**config.mk**
```make
export PLATFORM = ihp-sg13g2
export DESIGN_NAME = pb_debounce_flat
export DESIGN_NICKNAME = d
export VERILOG_FILES = /design/src/rtl/pb_debounce_if.sv /design/src/rtl/pb_debounce.sv /design/src/flat_wrapper.sv
export SDC_FILE = /design/constraint.sdc
export NUM_CORES = 1
export LEC_CHECK = 0
export BUFFER_PORTS_ARGS = -buffer_cell sg13g2_buf_2
export CAP_MARGIN = 20
export CORE_AREA = 17 17 80 83
export DETAILED_ROUTE_END_ITERATION = 6
export DIE_AREA = 0 0 97 100
export GPL_TIMING_DRIVEN = 1
export PLACE_DENSITY = 0.65
export SLEW_MARGIN = 30
export SYNTH_ARGS = -nofsm -noshare
export SYNTH_HDL_FRONTEND = slang
export SYNTH_SLANG_ARGS = --single-unit
export TNS_END_PERCENT = 30
```
**constraint.sdc**
```tcl
create_clock -name clk -period 2.4 [get_ports clk]
set_clock_uncertainty 0.15 [all_clocks]
set_input_delay 0.48 -clock clk [delete_from_list [all_inputs] [get_ports clk]]
set_output_delay 0.48 -clock clk [all_outputs]
set_load 0.005 [all_outputs]
```
**src/rtl/pb_debounce_if.sv**
```systemverilog
// -----------------------------------------------------------------------------
// pb_debounce_if
//
// Groups the push-button signals that pass between the button side and the
// debouncer.
//
// Signals:
//   PB_n_raw   : raw button pin, asynchronous, 0 = pressed (driven by master)
//   PB_clean   : debounced level, 1 = pressed               (driven by slave)
//   long_press : single-cycle long-hold pulse                (driven by slave)
//
// Modports:
//   master : the button / pad side (drives the raw pin, observes the results)
//   slave  : the debouncer (pb_debounce)
// -----------------------------------------------------------------------------
interface pb_debounce_if;

    logic PB_n_raw;
    logic PB_clean;
    logic long_press;

    modport master (
        output PB_n_raw,
        input  PB_clean,
        input  long_press
    );

    modport slave (
        input  PB_n_raw,
        output PB_clean,
        output long_press
    );

endinterface : pb_debounce_if

```
**src/rtl/pb_debounce.sv**
```systemverilog
// -----------------------------------------------------------------------------
// pb_debounce
//
// Synchronizes and debounces the raw, active-low handlebar mode push button and
// produces a clean active-high level (PB_clean) for the assist-mode toggle
// stage, which edge-detects it. An optional long-press detector emits a single
// cycle pulse once per press when the button is held long enough.
//
// Parameters:
//   DB_CYCLES   : consecutive stable samples needed to accept a level change
//                 (>= 2). Default 50000 = 1 ms at 50 MHz.
//   LONG_CYCLES : clocks PB_clean must stay high before long_press fires
//                 (>= 1). Only used when PB_LONG_PRESS_EN is defined.
//
// Ports:
//   clk   : system clock (single clock domain)
//   rst_n : asynchronous active-low reset
//   pb    : pb_debounce_if.slave
//             pb.PB_n_raw   in  raw pin, 0 = pressed
//             pb.PB_clean   out debounced level, 1 = pressed
//             pb.long_press out one-cycle long-hold pulse
//
// Build option:
//   PB_LONG_PRESS_EN : when defined, the long-press counter, its done flag and
//                      the long_press register are built. When undefined,
//                      long_press is tied to 0 and LONG_CYCLES is ignored.
//                      Debounce behaviour is the same in both builds.
// -----------------------------------------------------------------------------
module pb_debounce #(
    parameter int DB_CYCLES   = 50000,
    parameter int LONG_CYCLES = 50000000
) (
    input  logic          clk,
    input  logic          rst_n,
    pb_debounce_if.slave  pb
);

    // -------------------------------------------------------------------------
    // Local parameters
    // -------------------------------------------------------------------------
    localparam int DW = $clog2(DB_CYCLES + 1);

    // Value of dcnt on the edge that accepts the last required sample: dcnt is
    // loaded with 1 on entry to a wait state (that edge counts as sample one).
    localparam logic [DW-1:0] DB_LAST = DW'(DB_CYCLES - 1);

    typedef enum logic [1:0] {
        IDLE         = 2'b00,   // stable released
        PRESS_WAIT   = 2'b01,   // seeing pressed samples, not yet accepted
        PRESSED      = 2'b10,   // stable pressed
        RELEASE_WAIT = 2'b11    // seeing released samples, not yet accepted
    } state_t;

    // -------------------------------------------------------------------------
    // Declarations
    // -------------------------------------------------------------------------
    logic          s1_r;
    logic          s2_r;
    state_t        state_r;
    logic [DW-1:0] dcnt_r;
    logic          pb_clean_r;

    // -------------------------------------------------------------------------
    // Two-flop synchronizer; both stages reset to the released level (1).
    // -------------------------------------------------------------------------
    // Synchronize the asynchronous button pin into the clk domain.
    always_ff @(posedge clk or negedge rst_n) begin
        if (!rst_n) begin
            s1_r <= 1'b1;
            s2_r <= 1'b1;
        end else begin
            s1_r <= pb.PB_n_raw;
            s2_r <= s1_r;
        end
    end

    // -------------------------------------------------------------------------
    // Debounce FSM. PB_clean is registered alongside the state and is loaded
    // with the Moore value of the *next* state, so it changes on the same edge
    // as the state and never glitches inside a wait window.
    // A sample of the opposite level inside a wait window returns to the stable
    // state it came from; a new window must then collect DB_CYCLES fresh
    // samples.
    // -------------------------------------------------------------------------
    // State register, debounce counter and clean-level output register.
    always_ff @(posedge clk or negedge rst_n) begin
        if (!rst_n) begin
            state_r    <= IDLE;
            dcnt_r     <= DW'(0);
            pb_clean_r <= 1'b0;
        end else begin
            case (state_r)
                IDLE: begin
                    if (!s2_r) begin
                        state_r    <= PRESS_WAIT;
                        dcnt_r     <= DW'(1);
                        pb_clean_r <= 1'b0;
                    end else begin
                        state_r    <= IDLE;
                        dcnt_r     <= DW'(0);
                        pb_clean_r <= 1'b0;
                    end
                end

                PRESS_WAIT: begin
                    if (s2_r) begin
                        // bounce back to released
                        state_r    <= IDLE;
                        dcnt_r     <= DW'(0);
                        pb_clean_r <= 1'b0;
                    end else if (dcnt_r == DB_LAST) begin
                        state_r    <= PRESSED;
                        dcnt_r     <= DW'(0);
                        pb_clean_r <= 1'b1;
                    end else begin
                        state_r    <= PRESS_WAIT;
                        dcnt_r     <= dcnt_r + DW'(1);
                        pb_clean_r <= 1'b0;
                    end
                end

                PRESSED: begin
                    if (s2_r) begin
                        state_r    <= RELEASE_WAIT;
                        dcnt_r     <= DW'(1);
                        pb_clean_r <= 1'b1;
                    end else begin
                        state_r    <= PRESSED;
                        dcnt_r     <= DW'(0);
                        pb_clean_r <= 1'b1;
                    end
                end

                RELEASE_WAIT: begin
                    if (!s2_r) begin
                        // bounce back to pressed
                        state_r    <= PRESSED;
                        dcnt_r     <= DW'(0);
                        pb_clean_r <= 1'b1;
                    end else if (dcnt_r == DB_LAST) begin
                        state_r    <= IDLE;
                        dcnt_r     <= DW'(0);
                        pb_clean_r <= 1'b0;
                    end else begin
                        state_r    <= RELEASE_WAIT;
                        dcnt_r     <= dcnt_r + DW'(1);
                        pb_clean_r <= 1'b1;
                    end
                end

                default: begin
                    state_r    <= IDLE;
                    dcnt_r     <= DW'(0);
                    pb_clean_r <= 1'b0;
                end
            endcase
        end
    end

    assign pb.PB_clean = pb_clean_r;

`ifdef PB_LONG_PRESS_EN
    // -------------------------------------------------------------------------
    // Long-press detector.
    // lcnt counts clocks spent in PRESSED; it holds in RELEASE_WAIT so a
    // release bounce does not restart the hold time, and clears in the
    // released states. done blocks auto-repeat until the button is released.
    // PB_clean rises on edge P; lcnt is 0 there and reaches LONG_CYCLES-1 by
    // edge P+LONG_CYCLES, which is where the pulse is registered.
    // The pulse can only fire from PRESSED, so a release that completes out of
    // RELEASE_WAIT can never coincide with a pulse.
    // -------------------------------------------------------------------------
    localparam int            LW        = $clog2(LONG_CYCLES + 1);
    localparam logic [LW-1:0] LONG_LAST = LW'(LONG_CYCLES - 1);

    logic [LW-1:0] lcnt_r;
    logic          done_r;
    logic          long_press_r;

    // Hold-time counter, one-shot flag and long_press pulse register.
    always_ff @(posedge clk or negedge rst_n) begin
        if (!rst_n) begin
            lcnt_r       <= LW'(0);
            done_r       <= 1'b0;
            long_press_r <= 1'b0;
        end else begin
            case (state_r)
                PRESSED: begin
                    if (!done_r && (lcnt_r == LONG_LAST)) begin
                        lcnt_r       <= lcnt_r;
                        done_r       <= 1'b1;
                        long_press_r <= 1'b1;
                    end else if (!done_r) begin
                        lcnt_r       <= lcnt_r + LW'(1);
                        done_r       <= 1'b0;
                        long_press_r <= 1'b0;
                    end else begin
                        lcnt_r       <= lcnt_r;
                        done_r       <= 1'b1;
                        long_press_r <= 1'b0;
                    end
                end

                RELEASE_WAIT: begin
                    lcnt_r       <= lcnt_r;
                    done_r       <= done_r;
                    long_press_r <= 1'b0;
                end

                default: begin
                    // IDLE / PRESS_WAIT: released, start the next press fresh
                    lcnt_r       <= LW'(0);
                    done_r       <= 1'b0;
                    long_press_r <= 1'b0;
                end
            endcase
        end
    end

    assign pb.long_press = long_press_r;
`else
    // Long-press logic compiled out: output constant, LONG_CYCLES ignored.
    logic unused_long_cfg_s;
    assign unused_long_cfg_s = (LONG_CYCLES > 0) ? 1'b1 : 1'b0;

    assign pb.long_press = 1'b0;
`endif

endmodule : pb_debounce

```
**src/flat_wrapper.sv**
```systemverilog
// flat-port wrapper written by rule: the top's interface ports become plain ports
module pb_debounce_flat 
#(
    parameter int DB_CYCLES   = 50000,
    parameter int LONG_CYCLES = 50000000
)
  (clk, rst_n, pb_PB_n_raw, pb_PB_clean, pb_long_press);
  pb_debounce_if pb_i ();
  input  logic clk;
  input  logic rst_n;
  input wire logic [$bits(pb_i.PB_n_raw)-1:0] pb_PB_n_raw;
  output wire logic [$bits(pb_i.PB_clean)-1:0] pb_PB_clean;
  output wire logic [$bits(pb_i.long_press)-1:0] pb_long_press;
  assign pb_i.PB_n_raw = pb_PB_n_raw;
  assign pb_PB_clean = pb_i.PB_clean;
  assign pb_long_press = pb_i.long_press;
  pb_debounce #(.DB_CYCLES(DB_CYCLES), .LONG_CYCLES(LONG_CYCLES)) u_core (.clk(clk), .rst_n(rst_n), .pb(pb_i));
endmodule
```
# ---- Word-level counts from Yosys, hierarchy flattened
# Cells that the tools add are included.
dict set report classes {
  n_addsub 1
  n_mul 0
  n_div 0
  n_lt_le_gt_ge 0
  eq_ne 4
  shifts 0
  n_mux 18
  bitwise 0
  n_reduce_logical 1
}
# operator n
set op_table {}
lappend op_table {{16-bit case mux with 4 select lines} 1}
lappend op_table {{16-bit 2-to-1 mux} 3}
lappend op_table {{16-bit by 1-bit adder with 16-bit output, second input constant} 1}
lappend op_table {{16-bit == test, second input constant} 1}
lappend op_table {{1-bit 2-to-1 mux} 8}
lappend op_table {{2-bit 2-to-1 mux} 4}
lappend op_table {{2-bit case mux with 4 select lines} 1}
lappend op_table {{2-bit == test, second input constant} 2}
lappend op_table {{1-bit case mux with 4 select lines} 1}
lappend op_table {{2-bit by 1-bit == test with 1-bit output, second input constant} 1}
lappend op_table {{2-bit logical NOT} 1}
dict set report word_totals {
  register_bits 21
  latch_bits 0
  mem_bits_rw 0
  romBits 0
  in_bits 3
  output_inout_bits 2
  word_cells 29
  n_memories 0
}

# ---- Depth between registers and ports, before layout
# Gate-level depths: netlist (run 1).
dict set report depth {
  depth_word 4
  ltp_mapped 5
  depth_no_buf 4
}

# ---- Worst setup path before layout (run 1)
# No wires, ideal clock.
dict set report synth_path {
  path_type {register to register}
  startpoint {register u_core.dcnt_r[0]}
  endpoint {register u_core.state_r[1]}
  setup_time_ps 122
  t_arrival_ps 952
  required_time_ps 2128
  slack_ps 1176
  stages_incl_launch_ff 6
  path_buffers 1
  synth_period_minus_slack_ps 1224
  cell_sequence {dfrbpq_1 > nand4_1 > buf_4 > or4_1 > nor3_1 > mux2_1}
}
dict set report synth_between {
  elab_chain_cells 4
  elab_cells_between_ends 6
  classes_between {eq/ne: 1; mux: 5}
}
# item line
set synth_lines {}
lappend synth_lines {{from (decl)} pb_debounce.sv:60} ;# logic [DW-1:0] dcnt_r;
lappend synth_lines {{from (signal assigned)} pb_debounce.sv:117} ;# dcnt_r <= dcnt_r + DW'(1);
lappend synth_lines {{from (signal assigned)} pb_debounce.sv:146} ;# dcnt_r <= dcnt_r + DW'(1);
lappend synth_lines {{16-bit == test (*)} {pb_debounce.sv:111, pb_debounce.sv:140}}
lappend synth_lines {{2-bit 2-to-1 mux, on equally long branches} {pb_debounce.sv:140, pb_debounce.sv:111}}
lappend synth_lines {{2-bit 2-to-1 mux, on equally long branches} {pb_debounce.sv:135, pb_debounce.sv:106}}
lappend synth_lines {{2-bit case mux with 4 select lines (*)} pb_debounce.sv:92} ;# case (state_r)
lappend synth_lines {{to (signal assigned)} pb_debounce.sv:112} ;# state_r <= PRESSED;
lappend synth_lines {{to (signal assigned)} pb_debounce.sv:137} ;# state_r <= PRESSED;
lappend synth_lines {{to (signal assigned)} pb_debounce.sv:141} ;# state_r <= IDLE;
lappend synth_lines {{to (decl)} pb_debounce.sv:59} ;# state_t state_r;
# Mark *: on every way between the ends. The rest lies on a longest branch, timed or not.

# ---- Worst setup path after layout (run 1)
dict set report layout_path {
  startpoint {register u_core.dcnt_r[0]}
  endpoint {register u_core.dcnt_r[11]}
}
dict set report layout_between {
  elab_chain_cells 4
  elab_cells_between_ends 6
  classes_between {add/sub: 1; eq/ne: 1; mux: 4}
}
# item line
set layout_lines {}
lappend layout_lines {{16-bit by 1-bit adder with 16-bit output / 16-bit == test (equally long branches)} --}
lappend layout_lines {{16-bit 2-to-1 mux (*)} {pb_debounce.sv:111, pb_debounce.sv:140}}
lappend layout_lines {{16-bit 2-to-1 mux, on equally long branches} {pb_debounce.sv:135, pb_debounce.sv:106}}
lappend layout_lines {{16-bit case mux with 4 select lines (*)} pb_debounce.sv:92}
# Marked as above.

==> results of run 1 <==
-- sequential cells by signal, indices dropped and copies added, names as in the netlist --
register        flops
u_core.s2_r         1
u_core.s1_r         1
u_core.state_r      2
u_core.dcnt_r      16
-- power by group through the flow --
stage	combinational [mW]	clock, mW	sequential, mW
after floorplan	0.00551	0	0.460
after global placement	0.0121	0	0.460
after detailed placement	0.0122	0	0.460
after CTS	0.0123	0.112	0.453
after global routing	0.0140	0.126	0.452
final	0.0119	0.106	0.453
-- area by class of cell --
class	instances	area [µm²]	area share [%]
Tie cell	1	7.26	0.406
Clock buffer	5	45.4	2.54
Timing Repair Buffer	7	56.2	3.15
Sequential cell	20	980	54.8
Multi-Input combinational cell	66	677	37.9
Inverter	4	21.8	1.22
-- synth_stat cells, drive strengths merged, types with 3 or more instances --
library cell,instances
nor3,4
xor2,4
nand4,5
xnor2,12
nor4,4
nand3,4
dfrbpq,20
inv,4
buf,3
nand2,4
nor2,21
-- metal layers --
| metal | GRT usage [%] | vias up |
|---|---|---|
| Metal1 | - | 346 |
| Metal2 | 9.64 | 262 |
| Metal3 | 6.00 | 9 |
| Metal4 | 0.320 | 0 |
| Metal5 | 0 | - |
-- cells by family (layout without fill, tap and decap cells) --
logic type / after synthesis / count (layout) / share of synthesized area (%)
and+or+nand+nor: 47 / 47 / 23.8
DFF: 20 / 20 / 57.1
xor gates and xnor gates: 16 / 16 / 13.5
buffers and inverters: 7 / 16 / 2.96
AOI/OAI and AO/OA: 2 / 2 / 1.06
other: 1 / 1 / 0.423
muxes: 1 / 1 / 1.06
-- metrics by stage --
step                      hold WS, ns  worst slack (ns)  cells
after floorplan                0.0336              1.18     94
after global placement         0.0348              1.16     98
after detailed placement       0.0342              1.11     98
after CTS                      0.0499              1.10    103
after global routing           0.0538             0.951    103
final                          0.0489              1.12    103
-- final timing paths --
path	start	to	slack (ns)	cells after the start
max	u_core.dcnt_r[0]$_DFF_PN0_	u_core.dcnt_r[11]$_DFF_PN0_	1.12	5
min	u_core.s1_r$_DFF_PN1_	u_core.s2_r$_DFF_PN1_	0.05	0
max reg2reg	u_core.dcnt_r[0]$_DFF_PN0_	u_core.dcnt_r[11]$_DFF_PN0_	1.12	5
min reg2reg	u_core.s1_r$_DFF_PN1_	u_core.s2_r$_DFF_PN1_	0.05	0
max in group asynchronous	rst_n	u_core.dcnt_r[11]$_DFF_PN0_	1.46	2
min in group asynchronous	rst_n	u_core.s1_r$_DFF_PN1_	0.35	1
-- layout by cell type (no fill, tap or decap), types with 4 or more instances in the layout --
master	n
nor4_1	4
xnor2_1	12
nor2_1	21
nand2_1	4
buf_1	4
inv_1	4
nor3_1	4
xor2_1	4
dfrbpq_1	20
nand3_1	4
nand4_1	5
buf_2	8
==> flow_summary.toml, run 1 <==
[final_layout]
final_layout_size_suffix_gt1_share_pct = 7.77
final_area_mm2 = 0.00179
antenna_cells = 0
fillCellCount = 221
utilization_pct = 47.4
final_nets = 108
syn2layout_area_growth_pct = 4.23

[pwr]
powerDensity_mw_per_mm2 = 320
p_int_mw = 0.496
clockPowerShare_pct = 18.6
pwr-share-seq_pct = 79.3
combPwrFrac_pct = 2.1
p_leak_nw = 129
irDropWorstVdd_uv = 2400
swShare_pct = 13.2
total_power_mw = 0.572
p_sw_mw = 0.0756

[clock_network]
cts_tree = "done"
cts_sinks = 20
post-cts-setup-buffers = 0
cts_buffer_depth = 2
hold_buffers = 0
clock-root-buffer = "buf_2"
h-tree-depth = 2
cts_made_buffers = 5
clock_latency_ns = 0.19
cts_resized = 0
clkTransAtPathRegs_ns = 0.05

[detailed_routing]
dr_wl_metal3_um = 988
vias = 617
drcViolationCount = 0
wl_metal4_um = 68
via_per_inst = 5.99
drt_iter0_drc = 47
wl_metal2_um = 1070
ant_nets = 0
totalWireLength_um = 2120
drt_pass1_iterations = 3
routed.top_layer = "Metal4"
drt-wirelength-per-cell_um = 20.6

[logic_synthesis]
yosys_most_used_dff = "dfrbpq_1"
synth.distinct_cells = 21
syn_nets = 97
synth_area_leader_cell = "dfrbpq_1"
ys_seq_area_share_pct = 57.1
syn_inst = 94
synth_top_cell_area_share_pct = 57.1
synth_area_leaders = "dfrbpq_1 (57%), xnor2_1 (10%), nor2_1 (8.9%)"
synth_area_mm2 = 0.00171
yosys_warnings = 1
avgSynthCellArea_um2 = 18.2
ys_ff_latch = 20

[worst_setup_path]
crit_path_cell_trace = "nand4_1 > buf_1 > nor4_1 > xnor2_1 > nor2_1"
crit_path_end_kind = "register"
cp.buffers_inverters = 1
crit_fanout = 8
crit_family = "simple AND/OR/NAND/NOR gates"
cpPeakStageDelay_ns = 0.25
slowest_stage = "dfrbpq_1"
crit_type = "reg -> reg"
start_kind = "register"
arrival_ns = 1.20
required_ns = 2.32

[sta]
setup_viol = 0
fmax_mhz = 780
min_period_ns = 1.28
hold_viol = 0
timing.setup.tns_ns = 0
drv_fanout = 0
slew_viol_final = 0
fin_crit_sh_pct = 53.4
relSlewSlack_pct = 88.9
worstMarginPinSlew_ns = 0.279
rsz0062_at_grt = "no"

[floorplan]
die_width_um = 97
fp-row-count = 16
tap_cells = 0
ioPinCount = 5
die_height_um = 100
dieArea_mm2 = 0.00970
start_util_pct = 45.4
core-area_mm2 = 0.00377

[run_status]
status = "complete, no violations"

[placement]
dp_hpwl_um = 1610
dpl-instance-area_mm2 = 0.00174
place_congestion = 0.459
port_buffers = 3

[global_route]
grt_max_degree = 9
grt_pass1_wl_um = 3770
grt_antenna_before_repair = 0
track_usage_pct = 3.84
first_global_vias = 658
grt_remaining_overflow = 0

[min_path]
hold_class = "reg -> reg"

[job]
maxCapViolCount = 0
No activity file was read; power rests on OpenSTA's default activity.
==> run 2, diff against run 1 <==
==> constraint.sdc (replaced) <==
create_clock -name clk -period 1.2 [get_ports clk]
set_clock_uncertainty 0.15 [all_clocks]
set_input_delay 0.24 -clock clk [delete_from_list [all_inputs] [get_ports clk]]
set_output_delay 0.24 -clock clk [all_outputs]
set_load 0.005 [all_outputs]
==> run 2 against run 1 <==
Global-route usage increased by 0.21 points. First-iteration DRC count decreased by 8.5%. Total power increased by 100%. Fmax increased by 11%. Final cell count increased by 11%. Utilization increased by 4.9 points. Worst setup slack got worse by 1.1 ns. Routed wire length increased by 16%. Register-to-register slack got worse by 1.1 ns. Non-clock buffer count increased by 11. Critical path type unchanged. Largest power group unchanged.
==> flow_summary.toml, run 2 (synthesized netlist as in run 1, its figures left out) <==
[final_layout]
largest_reg_flops = 16
final_area_mm2 = 0.00197
antenna_cells = 0
multiInputGateArea_um2 = 742
mostFrequentLayoutCells = "nor2_1 (21), dfrbpq_1 (17), xnor2_1 (12), buf_2 (10), buf_1 (9)"
top_regs = "u_core.dcnt_r (16), u_core.state_r (2)"
final_nets = 119
final_layout_size_suffix_gt1_share_pct = 20.2
regArea_um2 = 985
syn2layout_area_growth_pct = 15.0
fillCellCount = 214
final_common_cell = "nor2_1"
regMostFlops = "u_core.dcnt_r"

[global_route]
metal2_usage_pct = 10.2
grt_antenna_before_repair = 0
first_global_vias = 698
grt_remaining_overflow = 0
grt_pass1_wl_um = 4040
grtUsagemetal4_pct = 0
grt.busiest_layer = "Metal2"
grt_max_degree = 9
track_usage_pct = 4.06
grt_use_metal3_pct = 6.53

[worst_setup_path]
slowest_stage = "dfrbpq_1"
rr_worst_depth = 4
r2r_setup_slack_ns = 0.05
r2r-end = "u_core.state_r[1]$_DFF_PN0_"
required_ns = 1.11
r2r-start = "u_core.dcnt_r[8]$_DFF_PN0_"
start_kind = "register"
crit_path_cell_trace = "nand2_1 > or4_1 > nor3_2 > mux2_1"
crit_path_end_kind = "register"
cpPeakStageDelay_ns = 0.23
arrival_ns = 1.07
crit_type = "reg -> reg"
crit_fanout = 4

[placement]
port_buffers = 3
place_congestion = 0.456
dp_hpwl_um = 1790
dpl-instance-area_mm2 = 0.00180
place_ws_ns = 0.0101

[min_path]
hold_class = "reg -> reg"
min_to = "u_core.s2_r$_DFF_PN1_"
hp-start = "u_core.s1_r$_DFF_PN1_"
min_path_cells = 0

[sta]
min_period_ns = 1.15
rsz0062_at_grt = "yes"
hold_viol = 0
fin_crit_sh_pct = 96.1
fmax_mhz = 867
slew_viol_final = 0
worst_slack_ns = 0.0463
worstMarginPinSlew_ns = 0.200
timing.setup.tns_ns = 0
drv_fanout = 0
setup_viol = 0
relSlewSlack_pct = 92.0

[detailed_routing]
ant_nets = 0
wl_metal2_um = 1280
drcViolationCount = 0
dr_wl_metal3_um = 1110
vias = 667
drt-wirelength-per-cell_um = 21.5
drt_iter0_drc = 43
wl_metal4_um = 66
totalWireLength_um = 2450
via_per_inst = 5.85
drt_pass1_iterations = 4

[clock_network]
clock-root-buffer = "buf_2"
cts_sinks = 20
clock_latency_ns = 0.18
cts_buffer_depth = 2
cts_tree = "done"
cts_made_buffers = 5
h-tree-depth = 2
clkTransAtPathRegs_ns = 0.05

[floorplan]
die_width_um = 97
core-area_mm2 = 0.00377
fp-row-count = 16
dieArea_mm2 = 0.00970
ioPinCount = 5
tap_cells = 0
start_util_pct = 45.4
die_height_um = 100

[run_status]
status = "complete, no violations"

[pwr]
p_leak_nw = 119
irDropWorstVdd_uv = 5280
powerDensity_mw_per_mm2 = 579
total_power_mw = 1.14

[job]
maxCapViolCount = 0
==> run 2: cell count changes in the layout (fill, tap and decap cells not counted) <==
cell	change
nor4_2	+4
buf_4	+3
dfrbpq_1	-3
nor3_1	-3
dfrbpq_2	+3
dlygate4sd3_1	+1
nor4_1	-4
buf_2	+2
nor3_2	+3
buf_1	+5
==> run 2: cell type report <==
| class | instances | share of cell area [%] |
|---|---|---|
| repair buffers | 18 | 8.65 |
| inverters | 4 | 1.10 |
| tie cells | 1 | 0.368 |
| flip-flops and latches | 20 | 50.0 |
| clock buffers | 5 | 2.30 |
| multi-input cells | 66 | 37.6 |
==> run 2: critical path: cells and delay by family (launching register included) <==
kind          cells  cell delay (ns)
flops             1             0.23
mux               1             0.19
simple gates      3             0.47
==> run 2: timing repair <==
action | 4_1_cts | 5_1_grt
setup buffers | 0 | 3
endpoints found under the hold margin | 1 | 0
resized for setup | 1 | 11
pin swaps | 0 | 6
endpoints found under the setup margin | 1 | 9
hold buffers | 1 | 0
==> run 2: routing by layer <==
| metal | vias up | part of all wire, % |
|---|---|---|
| Metal5 | - | 0 |
| Metal4 | 0 | 2.7 |
| Metal3 | 11 | 45 |
| Metal2 | 290 | 52 |
| Metal1 | 366 | - |
==> run 2: worst max path at each step <==
stage,startpoint,end
final,u_core.dcnt_r[8]$_DFF_PN0_,u_core.state_r[1]$_DFF_PN0_
after global routing,u_core.dcnt_r[0]$_DFF_PN0_,u_core.dcnt_r[15]$_DFF_PN0_
after CTS,u_core.dcnt_r[2]$_DFF_PN0_,u_core.dcnt_r[14]$_DFF_PN0_
after detailed placement,u_core.dcnt_r[3]$_DFF_PN0_,u_core.dcnt_r[14]$_DFF_PN0_
after global placement,u_core.dcnt_r[0]$_DFF_PN0_,u_core.dcnt_r[14]$_DFF_PN0_
after floorplan,u_core.dcnt_r[0]$_DFF_PN0_,u_core.dcnt_r[14]$_DFF_PN0_
==> run 2: per-stage QoR <==
step	util, %	std cells	hold slack (ns)
after floorplan	-	94	0.0336
after global placement	47.7	105	0.0435
after detailed placement	47.7	105	0.0362
after CTS	49.4	111	0.0566
after global routing	52.3	114	0.0651
final	52.3	114	0.0536
==> run 2: where the power goes <==
group / internal [mW] / switching (mW) / total [mW]
sequential: 0.903 / 0.00264 / 0.906
combinational: 0.0117 / 0.0208 / 0.0324
clock: 0.0826 / 0.121 / 0.204
==> run 3, diff against run 2 <==
--- a/config.mk
+++ b/config.mk
@@ -5,13 +5,15 @@
 export SDC_FILE = /design/constraint.sdc
 export NUM_CORES = 1
 export LEC_CHECK = 0
+export ABC_AREA = 1
 export BUFFER_PORTS_ARGS = -buffer_cell sg13g2_buf_2
 export CAP_MARGIN = 20
 export CORE_AREA = 17 17 80 83
 export DETAILED_ROUTE_END_ITERATION = 6
 export DIE_AREA = 0 0 97 100
 export GPL_TIMING_DRIVEN = 1
-export PLACE_DENSITY = 0.65
+export HOLD_SLACK_MARGIN = 0.15
+export PLACE_DENSITY = 0.63
 export SLEW_MARGIN = 30
 export SYNTH_ARGS = -nofsm -noshare
 export SYNTH_HDL_FRONTEND = slang
==> run 3 against run 2 <==
Routed wire length down 3.8%. Final cell count rose by 14%. Sequential power about the same. The run now ends with setup timing unresolved. First-iteration DRC count rose by 4.7%. Fmax decreased by 17%. Worst setup slack worse by 0.24 ns.
==> flow_summary.toml, run 3 <==
[run_status]
status = "complete, but fails checks"
violations = "setup timing"

[global_route]
grt_use_metal3_pct = 6.11
grtUsagemetal4_pct = 0
grt.busiest_layer = "Metal2"
grt_remaining_overflow = 0
first_global_vias = 758
metal2_usage_pct = 11.4
grt_max_degree = 9
track_usage_pct = 4.18
grt_antenna_before_repair = 0
grt_pass1_wl_um = 4150

[floorplan]
die_height_um = 100
fp-row-count = 16
start_util_pct = 43.1
die_width_um = 97
ioPinCount = 5
core-area_mm2 = 0.00377
tap_cells = 0
dieArea_mm2 = 0.00970

[sta]
worst_slack_ns = -0.191
setup_viol = 8
rsz0062_at_grt = "yes"
drv_fanout = 0
fmax_mhz = 719
slew_viol_final = 0
fin_crit_sh_pct = 116
hold_viol = 0
timing.setup.tns_ns = -0.701
relSlewSlack_pct = 93.6
min_period_ns = 1.39
whs_ns = 0.170
worstMarginPinSlew_ns = 0.159

[logic_synthesis]
synth_top_cell_area_share_pct = 60.2
synth.distinct_cells = 21
syn_nets = 99
ys_ff_latch = 20
synth_common_cells = "dfrbpq_1 (20), nor2_1 (19), inv_1 (15), nor3_1 (13)"
yosys_most_used_dff = "dfrbpq_1"
synth_area_mm2 = 0.00163
synth_area_leaders = "dfrbpq_1 (60%), nor2_1 (8.5%), nor3_1 (7.2%)"
synth_area_leader_cell = "dfrbpq_1"
ys_seq_area_share_pct = 60.2
avgSynthCellArea_um2 = 17.0
syn_inst = 96
yosys_warnings = 1
yosysMostFrequentCell = "dfrbpq_1"

[job]
maxCapViolCount = 0

[worst_setup_path]
required_ns = 1.13
cpPeakStageDelay_ns = 0.20
crit_top_cell = "nor3_2"
arrival_ns = 1.32
crit_path_end_kind = "register"
crit_type = "reg -> reg"
crit_path_cell_trace = "nand2_2 > nor3_2 > nand4_1 > nor3_2 > nand3_1 > nor3_2 > nand2_2 > nand2b_2 > nor2b_2"
crit_fanout = 4
slowest_stage = "dfrbpq_1"
cp.buffers_inverters = 0
crit_family = "simple AND/OR/NAND/NOR gates"
start_kind = "register"

[clock_network]
clock_latency_ns = 0.19
cts_tree = "done"
h-tree-depth = 2
cts_made_buffers = 5
cts_buffer_depth = 2
clock-root-buffer = "buf_2"
clkTransAtPathRegs_ns = 0.06
post-cts-setup-buffers = 0
cts_sinks = 20

[final_layout]
antenna_cells = 0
top_regs = "u_core.dcnt_r (16), u_core.state_r (2)"
final_nets = 135
syn2layout_area_growth_pct = 21.9
final_common_cell = "dfrbpq_1"
final_layout_size_suffix_gt1_share_pct = 23.8
largest_reg_flops = 16
regMostFlops = "u_core.dcnt_r"
mostFrequentLayoutCells = "dfrbpq_1 (18), nor2_1 (17), buf_1 (17), buf_2 (13), inv_1 (12)"
utilization_pct = 52.5

[placement]
place_congestion = 0.456
port_buffers = 3
dp_hpwl_um = 1650
place_ws_ns = -0.134

[pwr]
powerDensity_mw_per_mm2 = 587
p_sw_mw = 0.161
pwr-share-seq_pct = 77.7
combPwrFrac_pct = 3.5
clockPowerShare_pct = 18.8
swShare_pct = 13.8
total_power_mw = 1.16
p_leak_nw = 121
irDropWorstVdd_uv = 3270
p_int_mw = 1.00

[min_path]
hold_class = "reg -> reg"

[detailed_routing]
drt-wirelength-per-cell_um = 18.2
vias = 693
via_per_inst = 5.33
totalWireLength_um = 2360
drcViolationCount = 0
drt_pass1_iterations = 4
drt_iter0_drc = 45
ant_nets = 0
[run 3: cell count changes after synthesis, moves of 3 or more]
cell	delta
nor3_2	+3
nor4_1	-3
inv_1	+11
xor2_1	-3
xnor2_1	-12
nor3_1	+9
nand4_1	-3
[run 3: metal layers]
| metal | wire length, µm | share of wire, % | vias up |
|---|---|---|---|
| Metal5 | 0 | 0 | - |
| Metal4 | 34 | 1.4 | 0 |
| Metal3 | 1010 | 43 | 8 |
| Metal2 | 1320 | 56 | 293 |
| Metal1 | - | - | 392 |
[run 3: area by class of cell]
| class | instances | area (µm²) |
|---|---|---|
| Fill cell | 210 | 1790 |
| Timing Repair Buffer | 30 | 276 |
| Inverter | 15 | 87.1 |
| Multi-Input combinational cell | 59 | 584 |
| Clock buffer | 5 | 45.4 |
| Tie cell | 1 | 7.26 |
| Sequential cell | 20 | 983 |
[run 3: through the flow]
step,std cells,instance area (µm²)
final,130,1980
after global routing,130,1980
after CTS,130,1940
after detailed placement,121,1830
after global placement,121,1830
after floorplan,96,1630
[run 3: power by group through the flow]
stage          Sequential (mW)  Clock (mW)  Combinational (mW)
6_report                 0.904       0.219              0.0402
5_1_grt                  0.902       0.259              0.0452
4_1_cts                  0.902       0.230              0.0392
3_5_place_dp             0.918           0              0.0311
3_3_place_gp             0.918           0              0.0303
2_1_floorplan            0.918           0              0.0107
[run 3: kinds of logic after synthesis]
group | Yosys count | synth area share [%]
other cells | 1 | 0.446
buf+inv | 16 | 5.46
mux | 1 | 1.11
simple gates | 54 | 30.2
flops | 20 | 60.2
compound gates | 3 | 1.67
xor+xnor | 1 | 0.892
[run 3: worst register-to-register path, stage delays in order, from the launching register on]
cell and delay (ns):
dfrbpq_1 0.20, nand2_2 0.06, nor3_2 0.10, nand4_1 0.17, nor3_2 0.11, nand3_1 0.13, nor3_2 0.15, nand2_2 0.08
nand2b_2 0.03, nor2b_2 0.09
[run 3: path summary, 6_finish.rpt]
check | from | end | slack, ns | cells after the start
min in group asynchronous | rst_n | u_core.dcnt_r[12]$_DFF_PN0_ | 0.48 | 2
worst min-delay path | u_core.dcnt_r[7]$_DFF_PN0_ | u_core.dcnt_r[7]$_DFF_PN0_ | 0.17 | 2
worst max register to register | u_core.dcnt_r[0]$_DFF_PN0_ | u_core.dcnt_r[15]$_DFF_PN0_ | -0.19 | 9
max in group asynchronous | rst_n | u_core.dcnt_r[4]$_DFF_PN0_ | 0.22 | 3
worst min register to register | u_core.dcnt_r[7]$_DFF_PN0_ | u_core.dcnt_r[7]$_DFF_PN0_ | 0.17 | 2
worst max-delay path | u_core.dcnt_r[0]$_DFF_PN0_ | u_core.dcnt_r[15]$_DFF_PN0_ | -0.19 | 9
[run 3: what timing repair did]
| action | in CTS | in global routing |
|---|---|---|
| pin swaps | 0 | 1 |
| hold endpoints to repair | 7 | 0 |
| setup endpoints to repair | 6 | 15 |
| hold buffers | 4 | 0 |
| gates resized for setup | 2 | 11 |
